[src/rtl/frame_pkg.sv]
// Shared constants, codes and state encoding for the receive-side frame deframer.
package frame_pkg;

  localparam int DATA_SIZE     = 64;
  localparam int PREAMBLE_SIZE = 7;
  localparam int CRC_SIZE      = 4;
  localparam int FRAME_BYTES   = PREAMBLE_SIZE + DATA_SIZE + CRC_SIZE;
  localparam int FRAME_SIZE    = FRAME_BYTES * 8;
  localparam int CRC_START     = PREAMBLE_SIZE + DATA_SIZE;
  localparam int CNT_W         = 7;

  localparam logic [CNT_W-1:0] FRAME_LEN = CNT_W'(FRAME_BYTES);
  localparam logic [CNT_W-1:0] CRC_POS   = CNT_W'(CRC_START);

  localparam logic [7:0] FRAME_START = 8'h06;
  localparam logic [7:0] FRAME_END   = 8'h07;
  localparam logic [7:0] ESC_VAL     = 8'h14;
  localparam logic [7:0] ESC_XOR     = 8'h20;
  localparam logic [7:0] OKAY        = 8'h05;
  localparam logic [7:0] ERROR       = 8'h04;

  localparam logic [31:0] CRC_POLY   = 32'hEDB88320;
  localparam logic [31:0] CRC_INIT   = 32'hFFFFFFFF;
  localparam logic [31:0] CRC_XOROUT = 32'hFFFFFFFF;

  typedef enum logic [1:0] {
    IDLE,
    RECV,
    ESC,
    CHECK
  } state_t;

endpackage

[src/rtl/crc32_byte.sv]
// Combinational one-byte step of the reflected CRC-32 (IEEE) register.
module crc32_byte
  import frame_pkg::*;
(
  input  logic [31:0] crc_in,
  input  logic [7:0]  data_in,
  output logic [31:0] crc_out
);

  always_comb begin : crc_step
    logic [31:0] w_acc;
    w_acc = crc_in ^ {24'd0, data_in};
    for (int i = 0; i < 8; i++) begin
      w_acc = w_acc[0] ? ((w_acc >> 1) ^ CRC_POLY) : (w_acc >> 1);
    end
    crc_out = w_acc;
  end

endmodule

[src/rtl/frame_deframer.sv]
// Byte-stuffed frame receiver: destuffs, assembles a 75-byte frame, checks length
// and (with FRAME_DEFRAMER_CRC_CHECK_EN defined) the CRC-32, then strobes it out.
module frame_deframer
  import frame_pkg::*;
(
  input  logic                  clk,
  input  logic                  rst,
  input  logic [7:0]            rx_byte,
  input  logic                  rx_valid,
  output logic [0:FRAME_SIZE-1] fout,
  output logic                  fout_valid,
  output logic [7:0]            conf_code,
  output logic                  conf_valid,
  output logic                  busy
);

  state_t                r_state, w_state_next;
  logic [CNT_W-1:0]      r_cnt, w_cnt_next;
  logic [0:FRAME_SIZE-1] r_shadow, r_fout;
  logic                  r_fout_valid, r_conf_valid;
  logic [7:0]            r_conf_code;

  logic       w_init, w_store, w_abort, w_crc_ok;
  logic       w_fout_v, w_conf_v;
  logic [7:0] w_store_byte, w_code;

  // NOTE: every signal driven here gets a default first, so no path leaves one unassigned (no latches).
  always_comb begin
    w_state_next = r_state;
    w_cnt_next   = r_cnt;
    w_init       = 1'b0;
    w_store      = 1'b0;
    w_abort      = 1'b0;
    w_store_byte = rx_byte;
    w_conf_v     = 1'b0;
    w_fout_v     = 1'b0;
    w_code       = r_conf_code;

    case (r_state)
      IDLE: if (rx_valid && rx_byte == FRAME_START) begin
        w_init       = 1'b1;
        w_state_next = RECV;
      end
      RECV: if (rx_valid) begin
        if (rx_byte == FRAME_START)    w_init = 1'b1;
        else if (rx_byte == FRAME_END) w_state_next = CHECK;
        else if (rx_byte == ESC_VAL)   w_state_next = ESC;
        else                           w_store = 1'b1;
      end
      ESC: if (rx_valid) begin
        if (rx_byte == FRAME_START || rx_byte == FRAME_END) begin
          w_abort = 1'b1;
        end else begin
          w_store      = 1'b1;
          w_store_byte = rx_byte ^ ESC_XOR;
          w_state_next = RECV;
        end
      end
      CHECK: begin
        w_state_next = IDLE;
        w_conf_v     = 1'b1;
        w_fout_v     = (r_cnt == FRAME_LEN) && w_crc_ok;
        w_code       = w_fout_v ? OKAY : ERROR;
      end
      default: w_state_next = IDLE;
    endcase

    // A byte that would land past the CRC field kills the frame on the spot.
    if (w_store && r_cnt == FRAME_LEN) begin
      w_store = 1'b0;
      w_abort = 1'b1;
    end
    if (w_store) w_cnt_next = r_cnt + CNT_W'(1);
    if (w_init)  w_cnt_next = '0;
    if (w_abort) begin
      w_state_next = IDLE;
      w_conf_v     = 1'b1;
      w_code       = ERROR;
    end
  end

  always_ff @(posedge clk or posedge rst) begin
    if (rst) begin
      r_state      <= IDLE;
      r_cnt        <= '0;
      r_fout       <= '0;
      r_fout_valid <= 1'b0;
      r_conf_valid <= 1'b0;
      r_conf_code  <= OKAY;
    end else begin
      r_state      <= w_state_next;
      r_cnt        <= w_cnt_next;
      r_fout_valid <= w_fout_v;
      r_conf_valid <= w_conf_v;
      r_conf_code  <= w_code;
      if (w_fout_v) r_fout <= r_shadow;
    end
  end

  // NOTE: the shadow frame needs no reset; it is only published after all 75 positions were rewritten.
  always_ff @(posedge clk) begin
    if (w_store) r_shadow[{r_cnt, 3'b000} +: 8] <= w_store_byte;
  end

`ifdef FRAME_DEFRAMER_CRC_CHECK_EN
  logic [31:0] r_crc, w_crc_upd;

  crc32_byte u_crc (
    .crc_in  (r_crc),
    .data_in (w_store_byte),
    .crc_out (w_crc_upd)
  );

  always_ff @(posedge clk or posedge rst) begin
    if (rst)                                r_crc <= CRC_INIT;
    else if (w_init)                        r_crc <= CRC_INIT;
    else if (w_store && r_cnt < CRC_POS)    r_crc <= w_crc_upd;
  end

  // Received CRC field is little-endian: lowest address carries crc[7:0].
  assign w_crc_ok = ((r_crc ^ CRC_XOROUT) ==
                     {r_shadow[(CRC_START+3)*8 +: 8], r_shadow[(CRC_START+2)*8 +: 8],
                      r_shadow[(CRC_START+1)*8 +: 8], r_shadow[CRC_START*8 +: 8]});
`else
  assign w_crc_ok = 1'b1;
`endif

  assign fout       = r_fout;
  assign fout_valid = r_fout_valid;
  assign conf_code  = r_conf_code;
  assign conf_valid = r_conf_valid;
  assign busy       = (r_state != IDLE);

endmodule

[config.mk]
export PLATFORM = asap7
export DESIGN_NAME = frame_deframer
export DESIGN_NICKNAME = d
export VERILOG_FILES = /design/src/rtl/frame_pkg.sv /design/src/rtl/crc32_byte.sv /design/src/rtl/frame_deframer.sv
export SDC_FILE = /design/constraint.sdc
export NUM_CORES = 2
export LEC_CHECK = 0
export BUFFER_PORTS_ARGS = -buffer_cell BUFx2_ASAP7_75t_R
export CORE_UTILIZATION = 50
export CORNER = TC
export CTS_BUF_LIST = BUFx4_ASAP7_75t_R
export DETAILED_ROUTE_END_ITERATION = 16
export PLACE_DENSITY = 0.71
export SYNTH_ARGS = -nofsm -noshare
export SYNTH_HDL_FRONTEND = slang
export SYNTH_SLANG_ARGS = --single-unit
[constraint.sdc]
# times in ps, capacitances in fF
create_clock -name clk -period 5800 [get_ports clk]
set_input_delay 870 -clock clk [delete_from_list [all_inputs] [get_ports clk]]
set_output_delay 870 -clock clk [all_outputs]
set_load 0.5 [all_outputs]
==> impl_metrics.env <==
export IMPL_reg2reg_depth=7
export IMPL_dp_hpwl_mm=11.4
export IMPL_worstSetupPathType="input pin to flip-flop"
export IMPL_seq_area_um2=407
export IMPL_drc=0
export IMPL_pre_cts_slack_ps=4333
export IMPL_power_density_nw_per_um2=578
export IMPL_ys_types=41
export IMPL_portBuffers=614
export IMPL_reg2reg_from="r_cnt[1]$_DFFE_PP0P_"
export IMPL_final_setup_viol_count=0
export IMPL_crit_fanout=88
export IMPL_postCtsHoldBufs=0
export IMPL_layout_nets=6106
export IMPL_syn_cell_area_um2=750
export IMPL_viasPerCell=7.52
export IMPL_synth_top_area_cell="DFFASRHQNx1"
export IMPL_netSwitchingFraction_pct=29.7
export IMPL_final_setup_worst_slack_ps=4409
export IMPL_cts_htree_levels=4
export IMPL_min_period_ps=1391
export IMPL_drt_wl_total_mm=17.4
export IMPL_critPathLaunch="rx_byte[2]"
export IMPL_grt_max_degree=165
export IMPL_cp_required_ps=5916
export IMPL_irDropWorstVdd_v=0.000244
export IMPL_p_leak_uw=0.731
export IMPL_min_path_cells=1
export IMPL_overflow=0
export IMPL_synth_cells=5033
export IMPL_dieArea_um2=1660
export IMPL_rsz0062_at_grt="false"
export IMPL_rows=143
export IMPL_max_freq_mhz=719
export IMPL_hp_class="flip-flop to flip-flop"
export IMPL_cts_tree="built"
export IMPL_insertion_delay_ps=137
export IMPL_async_flop_share_pct=50.5
export IMPL_cts_sinks=1212
export IMPL_cts_root_buf="BUFx4"
export IMPL_p_sw_uw=144
export IMPL_grtUsageTotal_pct=12.3
export IMPL_ant_nets=0
export IMPL_detail_route_wl_per_cell_um=2.62
export IMPL_violations="slew limit"
export IMPL_synthFlopType="DFFASRHQNx1"
export IMPL_synth_seq_cells=1212
export IMPL_ff2ff_setup_slack_ps=5028
export IMPL_clk_pin_slew_worst_paths_ps=19
export IMPL_fin_worst_skew_ps=11.3
export IMPL_area_growth_pct=12.3
export IMPL_ys_warn_count=1
export IMPL_p_comb_share_pct=11.2
export IMPL_cts_resized=0
export IMPL_worstMarginPinSlew_ps=519
export IMPL_synth_area_per_cell_um2=0.149
export IMPL_crit_path_end_kind="flip-flop"
export IMPL_grt_pass1_wl_mm=25.8
export IMPL_fillers=7617
export IMPL_ys_seq_area_share_pct=54.3
export IMPL_r2r_end="fout[475]$_DFFE_PP0P_"
export IMPL_drt_iter0_drc=1134
export IMPL_placed_area_um2=802
export IMPL_p_seq_share_pct=48.4
export IMPL_coreArea_um2=1490
export IMPL_power_internal_uw=341
export IMPL_period_share_pct=24.0
export IMPL_hold_path_end="r_shadow[534]$_DFFE_PP_"
export IMPL_drt_pass1_iter_count=4
export IMPL_arrival_ps=1507
export IMPL_start_util_pct=50.2
export IMPL_die_h_um=40.7
export IMPL_multi_input_area_um2=277
export IMPL_n_antenna_cell=0
export IMPL_status="finished, violations left"
export IMPL_hold_start="r_shadow[534]$_DFFE_PP_"
export IMPL_drive_gt1_share_pct=30.2
export IMPL_maxCapViolCount=0
export IMPL_maxSlewHeadroom_pct=-62.1
export IMPL_cts_buffers=204
export IMPL_synth_top_area_share_pct=30.9
export IMPL_cts_buffer_depth=3
export IMPL_die_width_um=40.7
export IMPL_clockPowerShare_pct=40.4
export IMPL_first_global_vias=43759
export IMPL_crit_path_start_kind="input pin"
export IMPL_finalHoldViolCount=0
export IMPL_gp_congestion=0.566
export IMPL_p_total_uw=486
export IMPL_post_cts_setup_buffers=0
export IMPL_stdcell_area_um2=842
export IMPL_via_count=49849
export IMPL_fin_setup_tns_ps=0
export IMPL_ios=622
export IMPL_synth_area_leaders="DFFASRHQNx1, DFFHQNx1, OA21x2"
export IMPL_finalMaxSlewViolations=138
## metal layers
metal,global-route usage (%),routed length (um),part of all wire [%],vias up
M5,2.83,586,3.4,2
M3,24.0,8210,47,3339
M2,30.1,6360,37,27802
M4,3.95,2240,13,692
M7,0,0,0,-
M6,0,2,0.011,0
M1,-,-,-,18014
## placed cells by master, fill, tap and decap left out, types with 6 or more instances in the layout
master       Yosys  routed
INVx1          706     700
OA21x2         684     684
BUFx2          284     614
TIEHIx1          1     613
DFFASRHQNx1    612     612
NAND2x1        610     610
DFFHQNx1       600     600
AOI21x1        518     518
AND3x1         379     378
BUFx4            0     342
AND4x1         199     199
AO21x1          59      59
OA211x2         50      50
NAND2x2         48      48
INVx2            1      38
AND5x1          31      31
BUFx3           85      27
AO31x2          26      26
AND2x2          18      18
OR4x1           15      15
NOR2x1          11      11
NAND3x2         11      11
NAND3x1          9       9
BUFx10           0       8
TIELOx1          1       6
BUFx24           0       6
## worst max-delay path, stage by stage
cell and delay (ps):
BUFx2 21, INVx2 41, OR5x1 60, BUFx3 49, OA21x2 82, BUFx10 56
BUFx24 70, NAND3x1 100, OA21x2 40
## stage by stage
step | hold WS (ps) | util, % | cells
CTS | 55.1 | 56.2 | 6623
floorplan | 53.6 | - | 5650
global placement | 54.7 | 53.7 | 6241
finish | 54.6 | 56.4 | 6629
global route | 55.5 | 56.4 | 6629
detailed placement | 55.1 | 53.7 | 6241
## flip-flops by register name, summed over array words and instances (netlist names)
register	flops
conf_code	1
r_cnt	7
fout_valid	1
fout	600
r_shadow	600
conf_valid	1
r_state	2
## area by class of cell
class,instances,share of cell area [%]
multi-input cells,2691,32.9
flip-flops and latches,1212,48.3
tie cells,619,3.22
inverters,707,3.70
clock buffers,342,4.15
clock inverters,40,0.301
repair buffers,660,6.19
well taps,358,1.24
## how the worst max path moves through the flow
stage | to | cells after the start | slack, ps
floorplan | conf_code[0]$_DFFE_PP1P_ | 1 | 2612
global placement | r_shadow[538]$_DFFE_PP_ | 8 | 4340
detailed placement | r_shadow[522]$_DFFE_PP_ | 8 | 4333
CTS | r_shadow[546]$_DFFE_PP_ | 8 | 4481
global route | r_shadow[594]$_DFFE_PP_ | 9 | 4425
finish | r_shadow[586]$_DFFE_PP_ | 9 | 4409
## logic make-up (layout without fill, tap and decap cells)
logic type,after synthesis,in the layout,synth area share (%)
compound gates,1347,1347,19.8
xor+xnor,1,1,0.0214
other cells,2,619,0.0117
buf+inv,1128,1749,8.83
flops,1212,1212,54.3
simple gates,1343,1343,17.0
## power by group through the flow
stage	logic (uW)	clock network, uW	registers, uW
3_3_place_gp	52.1	0	242
5_1_grt	57.2	207	236
4_1_cts	52.7	198	235
3_5_place_dp	52.7	0	242
2_1_floorplan	51.8	0	238
6_report	54.7	196	235
## cell usage after synthesis (all sizes together), types with 32 or more instances
cell type and n:
AND5 32, DFFASRHQN 612, INV 707, NAND2 658
AO21 59, BUF 421, AOI21 518, OA211 50
OA21 684, AND3 379, AND4 200, DFFHQN 600
(Power assumes the default switching activity.)
